File: config.mk
export PLATFORM = asap7
export DESIGN_NAME = adxl362_spi_controller_flat
export DESIGN_NICKNAME = d
export VERILOG_FILES = /design/src/rtl/adxl362_pkg.sv /design/src/rtl/adxl362_spi_controller_if.sv /design/src/rtl/spi_sclk_timer.sv /design/src/rtl/adxl362_spi_controller.sv /design/src/flat_wrapper.sv
export SDC_FILE = /design/constraint.sdc
export NUM_CORES = 1
export LEC_CHECK = 0
export ABC_AREA = 1
export BUFFER_PORTS_ARGS = -buffer_cell BUFx2_ASAP7_75t_R
export CORE_UTILIZATION = 51
export CORNER = TC
export CTS_CLUSTER_DIAMETER = 30
export DETAILED_ROUTE_END_ITERATION = 8
export PLACE_DENSITY = 0.68
export SYNTH_ARGS = -nofsm -noshare
export SYNTH_HDL_FRONTEND = slang
export SYNTH_SLANG_ARGS = --single-unit
File: constraint.sdc
# times in ps, capacitances in fF
create_clock -name clk -period 370 [get_ports clk]
set_input_delay 55.5 -clock clk [delete_from_list [all_inputs] [get_ports clk]]
set_output_delay 55.5 -clock clk [all_outputs]
set_load 1 [all_outputs]
File: src/rtl/adxl362_pkg.sv
`default_nettype none
// ============================================================================
//  Module      : adxl362_pkg
//  Description : Shared definitions for the ADXL362 SPI controller: command
//                opcodes, frame length, controller state encoding and a
//                counter-width helper.
//  Revision    : 1.0 - initial release
// ============================================================================
package adxl362_pkg;

    // ADXL362 instruction opcodes
    localparam logic [7:0] ADXL362_WRITE_CMD = 8'h0A;
    localparam logic [7:0] ADXL362_READ_CMD  = 8'h0B;
    localparam logic [7:0] ADXL362_FIFO_CMD  = 8'h0D;

    // One transaction = command byte + address byte + data byte
    localparam int SPI_FRAME_BITS = 24;

    typedef enum logic [1:0] {
        IDLE    = 2'd0,
        CS_LOW  = 2'd1,
        CS_HIGH = 2'd2
    } state_t;

    // Width of a counter that has to reach half-1; never narrower than 1 bit.
    function automatic int cnt_width(input int half);
        return (half > 2) ? $clog2(half) : 1;
    endfunction

endpackage
`default_nettype wire

File: src/rtl/adxl362_spi_controller_if.sv
`default_nettype none
// ============================================================================
//  Module      : adxl362_spi_controller_if
//  Description : Request/response handshake between user logic and the
//                ADXL362 SPI controller.
//                  start   - request a transaction (sampled when busy=0)
//                  write   - 1 = register write, 0 = register read
//                  addr    - register address
//                  wr_data - byte written in write transactions
//                  rd_data - byte captured by the last completed read
//                  busy    - transaction in progress (incl. deselect time)
//                  done    - one-cycle pulse at transaction end
//                master : user side, slave : controller side
//  Revision    : 1.0 - initial release
// ============================================================================
interface adxl362_spi_controller_if;
    logic       start;
    logic       write;
    logic [7:0] addr;
    logic [7:0] wr_data;
    logic [7:0] rd_data;
    logic       busy;
    logic       done;

    modport master (
        output start, write, addr, wr_data,
        input  rd_data, busy, done
    );

    modport slave (
        input  start, write, addr, wr_data,
        output rd_data, busy, done
    );
endinterface
`default_nettype wire

File: src/rtl/spi_sclk_timer.sv
`default_nettype none
// ============================================================================
//  Module      : spi_sclk_timer
//  Description : Half-period timebase for the SPI clock. While i_en is high
//                it walks through 49 half periods of HALF clk cycles each:
//                24 low/high sclk pairs followed by one trailing low half.
//                Strobes fire in the last cycle of a half period so the
//                owner can update its registered pins on the following edge.
//  Ports       : clk, rst     - system clock, sync active-high reset
//                i_en         - run; low clears all counters
//                o_rise       - sclk should go high next cycle
//                o_fall       - sclk should go low next cycle
//                o_last       - trailing low half has elapsed
//                o_edge_cnt   - falling edges issued so far (0..24)
//  Revision    : 1.0 - initial release
// ============================================================================
module spi_sclk_timer
    import adxl362_pkg::*;
#(
    parameter int HALF = 100
) (
    input  logic       clk,
    input  logic       rst,
    input  logic       i_en,
    output logic       o_rise,
    output logic       o_fall,
    output logic       o_last,
    output logic [4:0] o_edge_cnt
);

    localparam int             CW          = cnt_width(HALF);
    localparam logic [CW-1:0]  c_cnt_max   = CW'(HALF - 1);
    // Half periods 0..47 carry the 24 bits, 48 is the trailing low time.
    localparam logic [5:0]     c_last_half = 6'(2 * SPI_FRAME_BITS);

    logic [CW-1:0] r_cnt;
    logic [5:0]    r_half;
    logic [4:0]    r_edge_cnt;
    logic          w_end;

    assign w_end      = (r_cnt == c_cnt_max);
    // Even half periods are sclk-low, odd ones sclk-high.
    assign o_rise     = i_en && w_end && !r_half[0] && (r_half != c_last_half);
    assign o_fall     = i_en && w_end &&  r_half[0];
    assign o_last     = i_en && w_end && (r_half == c_last_half);
    assign o_edge_cnt = r_edge_cnt;

    always_ff @(posedge clk) begin
        if (rst || !i_en) begin
            r_cnt      <= '0;
            r_half     <= '0;
            r_edge_cnt <= '0;
        end else if (w_end) begin
            r_cnt  <= '0;
            r_half <= r_half + 6'd1;
            if (r_half[0]) begin
                r_edge_cnt <= r_edge_cnt + 5'd1;
            end
        end else begin
            r_cnt <= r_cnt + CW'(1);
        end
    end

endmodule
`default_nettype wire

File: src/rtl/adxl362_spi_controller.sv
`default_nettype none
// ============================================================================
//  Module      : adxl362_spi_controller
//  Description : SPI mode-0 main issuing single-register ADXL362 reads (0x0B)
//                and writes (0x0A): command, address and data byte in one
//                chip-select window, followed by a HALF-cycle deselect time.
//  Ports       : clk, rst   - system clock, sync active-high reset
//                ctrl       - request/response handshake (slave modport)
//                spi_sclk   - SPI clock, idle low
//                spi_mosi   - serial data out, MSB first
//                spi_miso   - serial data in, sampled on sclk rising edges
//                spi_cs     - active-low chip select
//  Revision    : 1.0 - initial release
// ============================================================================
module adxl362_spi_controller
    import adxl362_pkg::*;
#(
    parameter int CLK_FREQUENCY  = 100_000_000,
    parameter int SCLK_FREQUENCY = 500_000
) (
    input  logic                     clk,
    input  logic                     rst,
    adxl362_spi_controller_if.slave  ctrl,
    output logic                     spi_sclk,
    output logic                     spi_mosi,
    input  logic                     spi_miso,
    output logic                     spi_cs
);

    localparam int            HALF        = CLK_FREQUENCY / (2 * SCLK_FREQUENCY);
    localparam int            CW          = cnt_width(HALF);
    localparam logic [CW-1:0] c_hold_max  = CW'(HALF - 1);
    localparam logic [4:0]    c_last_fall = 5'(SPI_FRAME_BITS - 1);

    // Strobes are generated one cycle ahead of the pin change, which needs
    // at least two cycles per half period.
    if (HALF < 2) begin : g_half_check
        $fatal(1, "adxl362_spi_controller: HALF=%0d must be >= 2", HALF);
    end

    state_t        r_state;
    logic          r_cs;
    logic          r_sclk;
    logic          r_mosi;
    logic          r_busy;
    logic          r_done;
    logic          r_write;
    // Bits still to be sent after the one currently on spi_mosi.
    logic [22:0]   r_tx_pend;
    logic [7:0]    r_rx;
    logic [7:0]    r_rd_data;
    logic [CW-1:0] r_hold;

    logic          w_en;
    logic          w_rise;
    logic          w_fall;
    logic          w_last;
    logic [4:0]    w_edge_cnt;
    logic [7:0]    w_cmd;

    assign w_en  = (r_state == CS_LOW);
    assign w_cmd = ctrl.write ? ADXL362_WRITE_CMD : ADXL362_READ_CMD;

    spi_sclk_timer #(
        .HALF (HALF)
    ) u_sclk_timer (
        .clk        (clk),
        .rst        (rst),
        .i_en       (w_en),
        .o_rise     (w_rise),
        .o_fall     (w_fall),
        .o_last     (w_last),
        .o_edge_cnt (w_edge_cnt)
    );

    always_ff @(posedge clk) begin
        if (rst) begin
            r_state   <= IDLE;
            r_cs      <= 1'b1;
            r_sclk    <= 1'b0;
            r_mosi    <= 1'b0;
            r_busy    <= 1'b0;
            r_done    <= 1'b0;
            r_write   <= 1'b0;
            r_tx_pend <= '0;
            r_rx      <= '0;
            r_hold    <= '0;
            // An aborted transaction leaves the previous read result intact;
            // only a reset taken while idle clears it.
            if (r_state == IDLE) begin
                r_rd_data <= '0;
            end
        end else begin
            r_done <= 1'b0;
            case (r_state)
                IDLE: begin
                    if (ctrl.start) begin
                        r_tx_pend <= {w_cmd[6:0], ctrl.addr, ctrl.wr_data};
                        r_mosi    <= w_cmd[7];
                        r_write   <= ctrl.write;
                        r_cs      <= 1'b0;
                        r_busy    <= 1'b1;
                        r_state   <= CS_LOW;
                    end
                end

                CS_LOW: begin
                    if (w_rise) begin
                        r_sclk <= 1'b1;
                        // Only the last 8 samples survive: cmd/addr-phase
                        // MISO bits are shifted out of the register.
                        r_rx   <= {r_rx[6:0], spi_miso};
                    end
                    if (w_fall) begin
                        r_sclk <= 1'b0;
                        if (w_edge_cnt != c_last_fall) begin
                            r_mosi    <= r_tx_pend[22];
                            r_tx_pend <= {r_tx_pend[21:0], 1'b0};
                        end
                    end
                    if (w_last) begin
                        r_cs    <= 1'b1;
                        r_mosi  <= 1'b0;
                        r_done  <= 1'b1;
                        r_hold  <= '0;
                        r_state <= CS_HIGH;
                        if (!r_write) begin
                            r_rd_data <= r_rx;
                        end
                    end
                end

                CS_HIGH: begin
                    if (r_hold == c_hold_max) begin
                        r_busy  <= 1'b0;
                        r_state <= IDLE;
                    end else begin
                        r_hold <= r_hold + CW'(1);
                    end
                end

                default: begin
                    r_cs    <= 1'b1;
                    r_sclk  <= 1'b0;
                    r_busy  <= 1'b0;
                    r_state <= IDLE;
                end
            endcase
        end
    end

    assign spi_cs       = r_cs;
    assign spi_sclk     = r_sclk;
    assign spi_mosi     = r_mosi;
    assign ctrl.busy    = r_busy;
    assign ctrl.done    = r_done;
    assign ctrl.rd_data = r_rd_data;

endmodule
`default_nettype wire

File: src/flat_wrapper.sv
// flat-port wrapper written by rule: the top's interface ports become plain ports
module adxl362_spi_controller_flat import adxl362_pkg::*;
#(
    parameter int CLK_FREQUENCY  = 100_000_000,
    parameter int SCLK_FREQUENCY = 500_000
)
  (clk, rst, spi_sclk, spi_mosi, spi_miso, spi_cs, ctrl_start, ctrl_write, ctrl_addr, ctrl_wr_data, ctrl_rd_data, ctrl_busy, ctrl_done);
  adxl362_spi_controller_if ctrl_i ();
  input  logic clk;
  input  logic rst;
  output logic spi_sclk;
  output logic spi_mosi;
  input  logic spi_miso;
  output logic spi_cs;
  input wire logic [$bits(ctrl_i.start)-1:0] ctrl_start;
  input wire logic [$bits(ctrl_i.write)-1:0] ctrl_write;
  input wire logic [$bits(ctrl_i.addr)-1:0] ctrl_addr;
  input wire logic [$bits(ctrl_i.wr_data)-1:0] ctrl_wr_data;
  output wire logic [$bits(ctrl_i.rd_data)-1:0] ctrl_rd_data;
  output wire logic [$bits(ctrl_i.busy)-1:0] ctrl_busy;
  output wire logic [$bits(ctrl_i.done)-1:0] ctrl_done;
  assign ctrl_i.start = ctrl_start;
  assign ctrl_i.write = ctrl_write;
  assign ctrl_i.addr = ctrl_addr;
  assign ctrl_i.wr_data = ctrl_wr_data;
  assign ctrl_rd_data = ctrl_i.rd_data;
  assign ctrl_busy = ctrl_i.busy;
  assign ctrl_done = ctrl_i.done;
  adxl362_spi_controller #(.CLK_FREQUENCY(CLK_FREQUENCY), .SCLK_FREQUENCY(SCLK_FREQUENCY)) u_core (.clk(clk), .rst(rst), .ctrl(ctrl_i), .spi_sclk(spi_sclk), .spi_mosi(spi_mosi), .spi_miso(spi_miso), .spi_cs(spi_cs));
endmodule
==> results of run 1 <==
[cells by family after synthesis]
group	count (synthesis)
and+or+nand+nor	142
AOI/OAI and AO/OA	123
buffers and inverters	98
DFF	72
xor gates and xnor gates	1
[per-stage QoR]
step | util [%] | worst slack [ps]
after detailed placement | 55.52 | 63.64
after floorplan | - | 101.2
after CTS | 56.93 | 60.46
after global routing | 56.93 | 45.93
after global placement | 55.52 | 63.98
final | 56.93 | 56.20
[state kept, by name, indices dropped and copies added (netlist names), 2 cells and up]
register and count:
u_core.r_tx_pend 23, u_core.ctrl.rd_data 8, u_core.r_rx 8, u_core.r_hold 7, u_core.u_sclk_timer.r_cnt 7, u_core.u_sclk_timer.r_half 6
u_core.u_sclk_timer.o_edge_cnt 5, u_core.r_state 2
[final timing paths]
check             depth (start not counted)                endpoint  slack [ps]
setup / recovery                          8        u_core.r_hold[6]          56
hold / removal                            3     u_core.r_tx_pend[8]           7
setup reg to reg                          8        u_core.r_hold[6]          56
hold reg to reg                           1  u_core.ctrl.rd_data[1]          51
[tightest hold or removal path, stage by stage]
cell and delay, ps:
BUFx2 16, AOI21x1 11, AOI21x1 9
[layout by cell type (no fill, tap or decap)]
cell type,Yosys,layout
NAND3x2,1,1
AND2x2,16,16
INVx3,3,4
AO21x1,12,12
NOR2x1,27,27
OA211x2,1,1
DFFHQNx1,72,72
NAND2x1,21,21
BUFx2,9,44
AOI211x1,8,8
INVx8,1,1
BUFx6f,1,1
NOR3x2,1,1
OR3x1,4,4
OA21x2,16,16
XOR2x2,1,1
NOR3x1,3,3
BUFx4f,0,2
AND3x1,37,37
OAI21x1,42,42
OR4x1,1,1
AOI221x1,1,1
NAND2x2,6,6
BUFx3,2,7
AND5x1,1,1
NAND3x1,12,12
INVx2,5,5
NOR2x2,10,10
AOI21x1,43,43
BUFx10,0,2
AND2x4,2,2
INVx1,72,72
[cell type report]
class                           count  area (sq um)  share of cell area, %
Clock buffer                       15         1.443                  2.359
Multi-Input combinational cell    266         29.50                  48.20
Timing Repair Buffer               41         3.164                  5.170
Inverter                           81         3.805                  6.219
Tap cell                           76         2.216                  3.622
Sequential cell                    72         21.00                  34.31
Clock inverter                      1       0.07290                 0.1191
[metal layers]
| metal | GRT usage, % | wire [um] | share of wire (%) | vias up |
|---|---|---|---|---|
| M1 | - | - | - | 1478 |
| M2 | 17.95 | 369 | 44 | 1818 |
| M3 | 13.24 | 388 | 46 | 95 |
| M4 | 2.109 | 45 | 5.4 | 36 |
| M5 | 3.419 | 35 | 4.2 | 0 |
| M6 | 0 | 0 | 0 | 0 |
| M7 | 0 | 0 | 0 | - |
[Yosys cell counts (2+ instances only)]
| cell | n |
|---|---|
| NAND2x1 | 21 |
| AND2x2 | 16 |
| NOR3x1 | 3 |
| INVx1 | 72 |
| AND3x1 | 37 |
| NOR2x1 | 27 |
| BUFx12f | 3 |
| OR3x1 | 4 |
| NOR2x2 | 10 |
| OAI21x1 | 42 |
| NAND2x2 | 6 |
| DFFHQNx1 | 72 |
| INVx2 | 5 |
| AOI211x1 | 8 |
| NAND3x1 | 12 |
| AOI21x1 | 43 |
| OA21x2 | 16 |
| BUFx3 | 2 |
| AND2x4 | 2 |
| INVx3 | 3 |
| AO21x1 | 12 |
| BUFx2 | 9 |
| BUFx5 | 2 |
[where the power goes]
part	total [uW]	switching, uW	internal, uW
Clock	141	78.5	62.9
Sequential	246	5.10	241
Combinational	69.9	43.6	26.3
Total	457	127	330
==> reports/summary.json, run 1 <==
{
  "critical_path_start_end_classification": "flop to flop",
  "initial_utilization_pct": 52.37,
  "later_pin_clock_latency_in_the_skew_report_ps": 65,
  "crit_path_cell_trace": "INVx2 -> BUFx3 -> NOR2x1 -> OAI21x1 -> OAI21x1 -> NAND2x1 -> OAI21x1 -> NOR2x1",
  "final.setup.tns_ps": 0,
  "cp_num_buf_inv": 2,
  "timing.critical_path.max_delay_family": "compound AO/OA/AOI/OAI gates",
  "drv_cap": 0,
  "design.core.area_sq_um": 107.5,
  "die_area_sq_um": 156.4,
  "finalInstanceArea_sq_um": 61.19,
  "synth-xor-area-share_pct": 0.2849,
  "reg2reg_from": "u_core.r_state[0]",
  "synth.cell_area_sq_um": 56.29,
  "timing.max_slew.rel_slack_pct": 53.17,
  "globalplace.congestion": 0.5092,
  "post_cts_hold_buffer_count": 0,
  "worst_hold_path_type": "input port to flop",
  "grtUsageTotal_pct": 7.431,
  "route.detailed.wl_per_inst_um": 1.518,
  "ys_ff_latch": 72,
  "post-route-drc-count": 0,
  "maximum_fanout_encountered_on_the_critical_timing_path": 19,
  "skew_ps": 5.939,
  "die-height_um": 12.51,
  "synth_cell_types": 32,
  "cpMostUsedCell": "OAI21x1",
  "port-buffer-count": 33,
  "final_antenna_net_count": 0,
  "cts_tree": "done",
  "synth.net_count": 457,
  "finalWorstPathRequiredPeriod_ps": 313.8,
  "max_clock_buf_depth": 2,
  "instances_no_fill": 552,
  "drt-pass1-iter-count": 3,
  "power-per-cell-area_nw_per_um2": 7476,
  "async_reset_ff_share_pct": 0,
  "ios": 34,
  "slowest_stage": "DFFHQNx1",
  "cts_buffers": 9,
  "synth_compound_area_share_pct": 25.43,
  "drt_first_iter_violations": 49,
  "worstHoldStart": "ctrl_addr[0]",
  "main_combinational_cell_family_by_area_after_synthesis": "simple AND/OR/NAND/NOR gates",
  "outcome": "complete, no violations",
  "timing.final.hold_violations": 0,
  "max_stage_delay_ps": 71,
  "max_freq_mhz": 3187,
  "clock_sink_count": 72,
  "dominant_register_cell_in_the_synthesized_netlist": "DFFHQNx1",
  "ys.warnings.count": 1,
  "htree_levels": 3,
  "horizontal_die_dimension_um": 12.51,
  "grt_first_pass_wirelength_um": 1481,
  "placed_area_sq_um": 59.68,
  "design_power_total_uw": 457.5,
  "setup_repair_after_global_routing_missed_its_margin": "false",
  "num_vias": 3427,
  "rows": 38,
  "postRouteWirelength_um": 838,
  "path_clk_slew_ps": 34,
  "holdWs_ps": 7.096,
  "setup_violations": 0,
  "synth_adder_area_share_pct": 0,
  "critPathRequiredTime_ps": 420,
  "setup.worst_path.start_class": "flop",
  "critical_path_arrival_ps": 364,
  "ir_worst_vdd_v": 0.003440,
  "seq_area_frac_synth_pct": 37.30,
  "worst_setup_ep_type": "flop",
  "antenna_cells_inserted": 0,
  "grt_start_max_net_pins": 36,
  "post-route-period-util_pct": 84.81,
  "netlist_instances": 436,
  "syn_area_per_cell_sq_um": 0.1291,
  "dpl.cell_count": 536,
  "layout-drive-gt1-share_pct": 25.21,
  "grt.overflow.total": 0,
  "area_growth_syn_to_fin_pct": 8.703,
  "ys_top_cells_by_area": "DFFHQNx1 37%, AOI21x1 8.9%, OAI21x1 8.7%",
  "worstSetupStartpoint": "u_core.r_state[0]",
  "cellLeakagePower_uw": 0.05059,
  "worst-slew-pin-transition_ps": 149.9,
  "fillCellCount": 599,
  "vias_per_cell": 6.208,
  "cts.repair.resized": 0,
  "synth.top_cell.area_share_pct": 37.30,
  "synth-simple-area-share_pct": 26.68,
  "netlist.top_cell.by_area": "DFFHQNx1",
  "ctsRootBufferMaster": "BUFx2",
  "grt_pass1_vias": 3379,
  "final_nets": 492,
  "dp_hpwl_um": 625.1,
  "cts.repair_timing.setup_buffer_count": 0,
  "finalMaxSlewViolations": 0
}
Power figures use the tool's default switching activity.
==> inputs of run 2 (changes only) <==
--- a/config.mk
+++ b/config.mk
@@ -11,7 +11,7 @@
 export CORNER = TC
 export CTS_CLUSTER_DIAMETER = 30
 export DETAILED_ROUTE_END_ITERATION = 8
-export PLACE_DENSITY = 0.68
+export PLACE_DENSITY = 0.71
 export SYNTH_ARGS = -nofsm -noshare
 export SYNTH_HDL_FRONTEND = slang
 export SYNTH_SLANG_ARGS = --single-unit
==> constraint.sdc (replaced) <==
# times in ps, capacitances in fF
create_clock -name clk -period 259 [get_ports clk]
set_input_delay 38.85 -clock clk [delete_from_list [all_inputs] [get_ports clk]]
set_output_delay 38.85 -clock clk [all_outputs]
set_load 1 [all_outputs]
==> run 2 against run 1 <==
  * The run now ends with setup timing unresolved
  * Cell area up 13%
  * Sequential cell count did not move
  * Critical path depth did not move
  * Sequential power rose by 42%
  * Count of clock-buffer cells in the layout fell by 2
  * Via count is 12% higher
==> reports/summary.json, run 2 (synthesis gave the netlist of run 1 again) <==
{
  "route.m4.wl_um": 62,
  "port-buffer-count": 33,
  "vias_per_cell": 6.156,
  "worst_hold_path_type": "input port to flop",
  "final-seq-area_sq_um": 21.00,
  "ir_worst_vdd_v": 0.006032,
  "worst_hold_path.endpoint": "u_core.r_tx_pend[6]",
  "failed_checks": "setup timing",
  "clock_sink_count": 72,
  "fillCellCount": 580,
  "dp_worst_setup_slack_ps": -8.163,
  "dr_wl_m3_um": 464,
  "final.setup.tns_ps": -106.7,
  "initial_utilization_pct": 52.37,
  "finalWorstPathRequiredPeriod_ps": 266.7,
  "registers.top_by_ff_count": "u_core.r_tx_pend",
  "grt.overflow.total": 0,
  "cellLeakagePower_uw": 0.06471,
  "holdWs_ps": 5.648,
  "worst-r2r-cell-count": 8,
  "post-route-period-util_pct": 103.0,
  "timing.final.ws_setup_ps": -7.726,
  "worstHoldStart": "ctrl_wr_data[6]",
  "design_power_total_uw": 766.4,
  "rows": 38,
  "die_area_sq_um": 156.4,
  "whs_path_depth": 4,
  "finalMaxSlewViolations": 0,
  "critical_path.reg2reg.endpoint": "u_core.r_tx_pend[12]",
  "outcome": "complete, but fails checks",
  "setup_repair_after_global_routing_missed_its_margin": "true",
  "grtUsageTotal_pct": 7.837,
  "power-per-cell-area_nw_per_um2": 11120,
  "drv_cap": 0,
  "worst-slew-pin-transition_ps": 91.63,
  "later_pin_clock_latency_in_the_skew_report_ps": 65,
  "grt_start_max_net_pins": 21,
  "critical_path_arrival_ps": 318,
  "worst_setup_ep_type": "flop",
  "critPathRequiredTime_ps": 310,
  "drt_first_iter_violations": 98,
  "largest_register_ff_count": 23,
  "setup.worst_path.start_class": "flop",
  "timing.final.hold_violations": 0,
  "most_common_cell_after_layout_fill_and_taps_aside": "DFFHQNx1",
  "ios": 34,
  "critical_path_start_end_classification": "flop to flop",
  "worstSetupStartpoint": "u_core.r_state[1]",
  "routedLengthm2_um": 380,
  "num_vias": 3835,
  "timing.max_slew.rel_slack_pct": 71.36,
  "final_antenna_net_count": 0,
  "die-height_um": 12.51,
  "reg2reg_from": "u_core.r_state[1]",
  "design.core.area_sq_um": 107.5,
  "path_clk_slew_ps": 40,
  "max_freq_mhz": 3749,
  "dp_hpwl_um": 692.4,
  "post-route-drc-count": 0,
  "layout.core_utilization_pct": 64.15,
  "cts_buffers": 9,
  "ctsRootBufferMaster": "BUFx2",
  "globalplace.congestion": 0.5572,
  "grt_pass1_vias": 3690,
  "cts_tree": "done",
  "layout-drive-gt1-share_pct": 36.01,
  "final_nets": 563,
  "grt_first_pass_wirelength_um": 1589,
  "horizontal_die_dimension_um": 12.51,
  "reg2reg_setup_slack_ps": -8,
  "drt-pass1-iter-count": 4,
  "antenna_cells_inserted": 0,
  "setup_violations": 28,
  "area_growth_syn_to_fin_pct": 22.48,
  "htree_levels": 3,
  "postRouteWirelength_um": 937,
  "most-common-layout-cells": "72 x DFFHQNx1, 69 x INVx1, 61 x BUFx2",
  "skew_ps": 6.073,
  "multiInputGateArea_sq_um": 29.82,
  "maximum_fanout_encountered_on_the_critical_timing_path": 19,
  "max_clock_buf_depth": 2,
  "route.detailed.wl_per_inst_um": 1.504
}
## run 2: changes by cell type in the layout (fill, tap and decap cells not counted), sizes merged
cell | previous run | this run
BUF | 56 | 125
INV | 82 | 84
## run 2: power breakdown
| part | leakage, uW | internal [uW] | switching [uW] |
|---|---|---|---|
| logic | 0.0454 | 51.2 | 69.4 |
| clock network | 0.00335 | 171 | 125 |
| registers | 0.0160 | 344 | 5.51 |
## run 2: worst max-delay path by stage
| stage | depth (start not counted) | endpoint | slack (ps) |
|---|---|---|---|
| 2_1_floorplan | 9 | u_core.u_sclk_timer.r_half[4] | -8 |
| 3_3_place_gp | 8 | u_core.r_tx_pend[18] | -3 |
| 3_5_place_dp | 8 | u_core.r_tx_pend[18] | -8 |
| 4_1_cts | 9 | u_core.r_tx_pend[18] | -5 |
| 5_1_grt | 8 | u_core.ctrl.rd_data[2] | -17 |
| 6_report | 8 | u_core.r_tx_pend[12] | -8 |
## run 2: what timing repair did
item	4_1_cts	5_1_grt
gates resized for setup	9	7
hold endpoints to repair	18	2
pin swaps	5	17
setup buffers	8	15
hold buffers	17	2
setup endpoints to repair	34	55
cloned	0	0
## run 2: stage by stage
| stage | area [sq um] | instances |
|---|---|---|
| floorplan | 56.31 | 436 |
| global placement | 62.55 | 568 |
| detailed placement | 62.55 | 568 |
| CTS | 67.51 | 609 |
| global route | 68.95 | 623 |
| finish | 68.95 | 623 |
## run 2: layout make-up
type,count,share of cell area [%]
well taps,76,3.214
flip-flops and latches,72,30.45
inverters,81,5.625
clock inverters,3,0.3595
repair buffers,112,13.96
clock buffers,13,3.151
multi-input cells,266,43.24
## run 2: critical path, stage by stage, from the launching register on
cell and delay, ps:
DFFHQNx1 78, AND2x4 32, NAND2x2 14, AND2x4 22
OAI21x1 15, NOR2x2 24, BUFx12f 28, OAI21x1 15
AOI21x1 16
## run 2: layer usage
metal / vias up / GRT usage (%) / share of wire, %
M1: 1619 / - / -
M2: 2056 / 18.09 / 41
M3: 135 / 15.56 / 50
M4: 25 / 1.719 / 6.6
M5: 0 / 2.908 / 3.1
M6: 0 / 0 / 0
M7: - / 0 / 0
==> inputs of run 3 (changes only) <==
--- a/config.mk
+++ b/config.mk
@@ -14,4 +14,6 @@
 export PLACE_DENSITY = 0.71
 export SYNTH_ARGS = -nofsm -noshare
 export SYNTH_HDL_FRONTEND = slang
+export SYNTH_HIERARCHICAL = 1
+export SYNTH_MINIMUM_KEEP_SIZE = 0
 export SYNTH_SLANG_ARGS = --single-unit
==> run 3 against run 2 <==
  * The run still ends with setup timing unresolved
  * Critical path depth up 3
  * Clock skew up 0.89 ps
  * Sequential share of layout area up 0.65 points
  * Combinational power down 9.9%
  * Synthesized cell count up 2.3%
  * Sequential power about the same
  * Cell count down 0.96%
  * Fmax down 6.9%
  * Utilization down 0.36 points
  * Cell area down 2.1%
  * Register-to-register slack worse by 20 ps
==> reports/summary.json, run 3 <==
{
  "outcome": "complete, but fails checks",
  "failed_checks": "setup timing",
  "route.detailed.wl_per_inst_um": 1.381,
  "dominant_register_cell_in_the_synthesized_netlist": "DFFHQNx1",
  "drt-pass1-iter-count": 3,
  "cellLeakagePower_uw": 0.06219,
  "final_antenna_net_count": 0,
  "setup_violations": 48,
  "topRoutingLayerUsed": "M5",
  "largest_register_ff_count": 23,
  "ys_ff_latch": 72,
  "worst-r2r-cell-count": 11,
  "fillCellCount": 569,
  "power_switching_uw": 197.6,
  "grt_pass1_vias": 3581,
  "registers.top_by_ff_count": "u_core/r_tx_pend",
  "die_area_sq_um": 153.0,
  "worst-slew-pin-transition_ps": 95.62,
  "setup_repair_after_global_routing_missed_its_margin": "true",
  "vias_per_cell": 5.911,
  "max_stage_delay_ps": 69,
  "intPower_uw": 542.0,
  "timing.final.ws_setup_ps": -27.43,
  "crit_path_cell_trace": "NOR2x2 -> NAND2x2 -> NOR2x2 -> NAND2x2 -> NOR2x1 -> INVx1 -> AOI21x1 -> AOI21x1 -> BUFx3 -> NAND2x1 -> AOI21x1",
  "path_clk_slew_ps": 40,
  "holdWs_ps": 4.614,
  "async_reset_ff_share_pct": 0,
  "globalplace.congestion": 0.5229,
  "rows": 38,
  "num_vias": 3647,
  "antenna_cells_inserted": 0,
  "reg2reg_from": "u_core/u_sclk_timer/r_cnt[0]",
  "clock_sink_count": 72,
  "post-route-period-util_pct": 110.6,
  "netlist_instances": 446,
  "slowest_stage": "DFFHQNx1",
  "worst_setup_ep_type": "flop",
  "critical_path_start_end_classification": "flop to flop",
  "design.core.area_sq_um": 105.8,
  "grt.overflow.total": 0,
  "power-per-cell-area_nw_per_um2": 10960,
  "layout-drive-gt1-share_pct": 33.83,
  "worst_hold_path_type": "input port to flop",
  "design_power_total_uw": 739.7,
  "instances_no_fill": 617,
  "comb_power_share_pct": 14.7,
  "grt_first_pass_wirelength_um": 1475,
  "timing.final.hold_violations": 0,
  "ys.warnings.count": 34,
  "critPathRequiredTime_ps": 311,
  "ir_worst_vdd_v": 0.007361,
  "grt_start_max_net_pins": 32,
  "layout.core_utilization_pct": 63.79,
  "finalWorstPathRequiredPeriod_ps": 286.4,
  "routedLengthm2_um": 357,
  "finalMaxSlewViolations": 0,
  "power_frac_clock_pct": 38.3,
  "synth.net_count": 467,
  "post-route-drc-count": 0,
  "dr_wl_m3_um": 417,
  "netlist.top_cell.by_area": "DFFHQNx1",
  "ys_top_cells_by_area": "DFFHQNx1 38%, NOR2x1 11%, OAI21x1 7.9%",
  "critical_path_arrival_ps": 338,
  "route.m4.wl_um": 51,
  "reg2reg_setup_slack_ps": -27,
  "max_clock_buf_depth": 2,
  "timing.max_slew.rel_slack_pct": 70.12,
  "grtUsageTotal_pct": 7.324,
  "seq_power_share_pct": 46.9,
  "synth.top_cell.area_share_pct": 38.29,
  "maximum_fanout_encountered_on_the_critical_timing_path": 4,
  "seq_area_frac_synth_pct": 38.29,
  "whs_path_depth": 4,
  "most-common-layout-cells": "72 x DFFHQNx1, 69 x INVx1, 60 x NOR2x1",
  "switching_share_pct": 26.72,
  "final_nets": 557,
  "commonest_cells_in_the_netlist": "72 x DFFHQNx1, 72 x INVx1, 69 x NOR2x1",
  "synth.cell_area_sq_um": 54.84,
  "postRouteWirelength_um": 852,
  "max_freq_mhz": 3491,
  "critical_path.reg2reg.endpoint": "u_core/r_tx_pend[0]",
  "drv_cap": 0,
  "skew_ps": 6.967,
  "cts_tree": "done",
  "port-buffer-count": 33,
  "dp_hpwl_um": 616.3,
  "syn_area_per_cell_sq_um": 0.1229,
  "cpMostUsedCell": "AOI21x1",
  "worstHoldStart": "ctrl_wr_data[7]",
  "cts_buffers": 9,
  "initial_utilization_pct": 51.82,
  "htree_levels": 3,
  "later_pin_clock_latency_in_the_skew_report_ps": 67,
  "setup.worst_path.start_class": "flop",
  "ios": 34,
  "dpl.cell_count": 584,
  "horizontal_die_dimension_um": 12.37,
  "worst_hold_path.endpoint": "u_core/r_tx_pend[7]",
  "most_common_cell_after_layout_fill_and_taps_aside": "DFFHQNx1",
  "area_growth_syn_to_fin_pct": 23.11,
  "drt_first_iter_violations": 70,
  "synth_cell_types": 28,
  "die-height_um": 12.37,
  "ctsRootBufferMaster": "BUFx2"
}
-- run 3: changes by cell type after synthesis, moves of 6 or more --
cell      delta
NOR2x1      +42
AND3x1      -25
AOI21x1     -24
NAND2x1     +20
AO21x1      +19
OA21x2      -12
NAND3x1      -8
OAI22x1      +8
OA211x2      +7
AOI211x1     -6
-- run 3: what timing repair did --
item	4_1_cts	5_1_grt
pin swaps	7	11
cloned	2	0
hold buffers	4	2
resized for setup	10	12
setup endpoints to repair	45	49
setup buffers	3	6
hold endpoints to repair	6	2
-- run 3: power by group through the flow --
| stage | registers (uW) | clock network [uW] | logic, uW |
|---|---|---|---|
| 6_report | 347 | 284 | 109 |
| 3_5_place_dp | 362 | 0 | 101 |
| 5_1_grt | 348 | 297 | 115 |
| 4_1_cts | 347 | 287 | 106 |
| 3_3_place_gp | 362 | 0 | 101 |
| 2_1_floorplan | 361 | 0 | 80.8 |
-- run 3: logic make-up (layout without fill, tap and decap cells) --
| logic type | after synthesis | after routing | synth area share [%] |
|---|---|---|---|
| xor+xnor | 4 | 4 | 1.196 |
| compound gates | 109 | 109 | 22.07 |
| buf+inv | 94 | 188 | 9.040 |
| simple gates | 167 | 168 | 29.41 |
| flops | 72 | 72 | 38.29 |
-- run 3: through the flow --
stage	setup slack, ps	setup TNS (ps)	cell area, sq um
finish	-27.43	-994.4	67.51
global placement	-15.46	-366.3	62.50
global route	-38.08	-1473	67.51
floorplan	-87.67	-2300	55.21
CTS	-24.67	-760.7	66.12
detailed placement	-20.28	-535.6	62.50
-- run 3: cell type report --
cell class	instances	area, sq um	area share [%]
Multi-Input combinational cell	281	30.02	44.47
Inverter	79	3.703	5.486
Clock buffer	14	2.056	3.045
Timing Repair Buffer	93	8.092	11.99
Tap cell	76	2.216	3.283
Sequential cell	72	21.00	31.10
Clock inverter	2	0.4228	0.6263
-- run 3: per-layer routing --
| metal | track usage, % | up-vias |
|---|---|---|
| M7 | 0 | - |
| M6 | 0 | 0 |
| M2 | 16.66 | 1943 |
| M1 | - | 1577 |
| M3 | 14.31 | 100 |
| M5 | 2.695 | 0 |
| M4 | 2.211 | 27 |
-- run 3: worst max-delay path by stage --
stage                                 start                   end  slack [ps]
6_report       u_core/u_sclk_timer/r_cnt[0]   u_core/r_tx_pend[0]         -27
5_1_grt        u_core/u_sclk_timer/r_cnt[0]   u_core/r_tx_pend[0]         -38
4_1_cts        u_core/u_sclk_timer/r_cnt[0]   u_core/r_tx_pend[8]         -25
3_5_place_dp   u_core/u_sclk_timer/r_cnt[0]      u_core/r_hold[6]         -20
3_3_place_gp   u_core/u_sclk_timer/r_cnt[0]   u_core/r_tx_pend[8]         -15
2_1_floorplan  u_core/u_sclk_timer/r_cnt[0]  u_core/r_tx_pend[10]         -88
-- run 3: critical path, delay by kind of cell (launching register included) --
kind,cells,cell delay (ps)
AND/OR/NAND/NOR,6,99
flip-flops,1,69
AO/OA/AOI/OAI,3,51
buffers and inverters,2,50
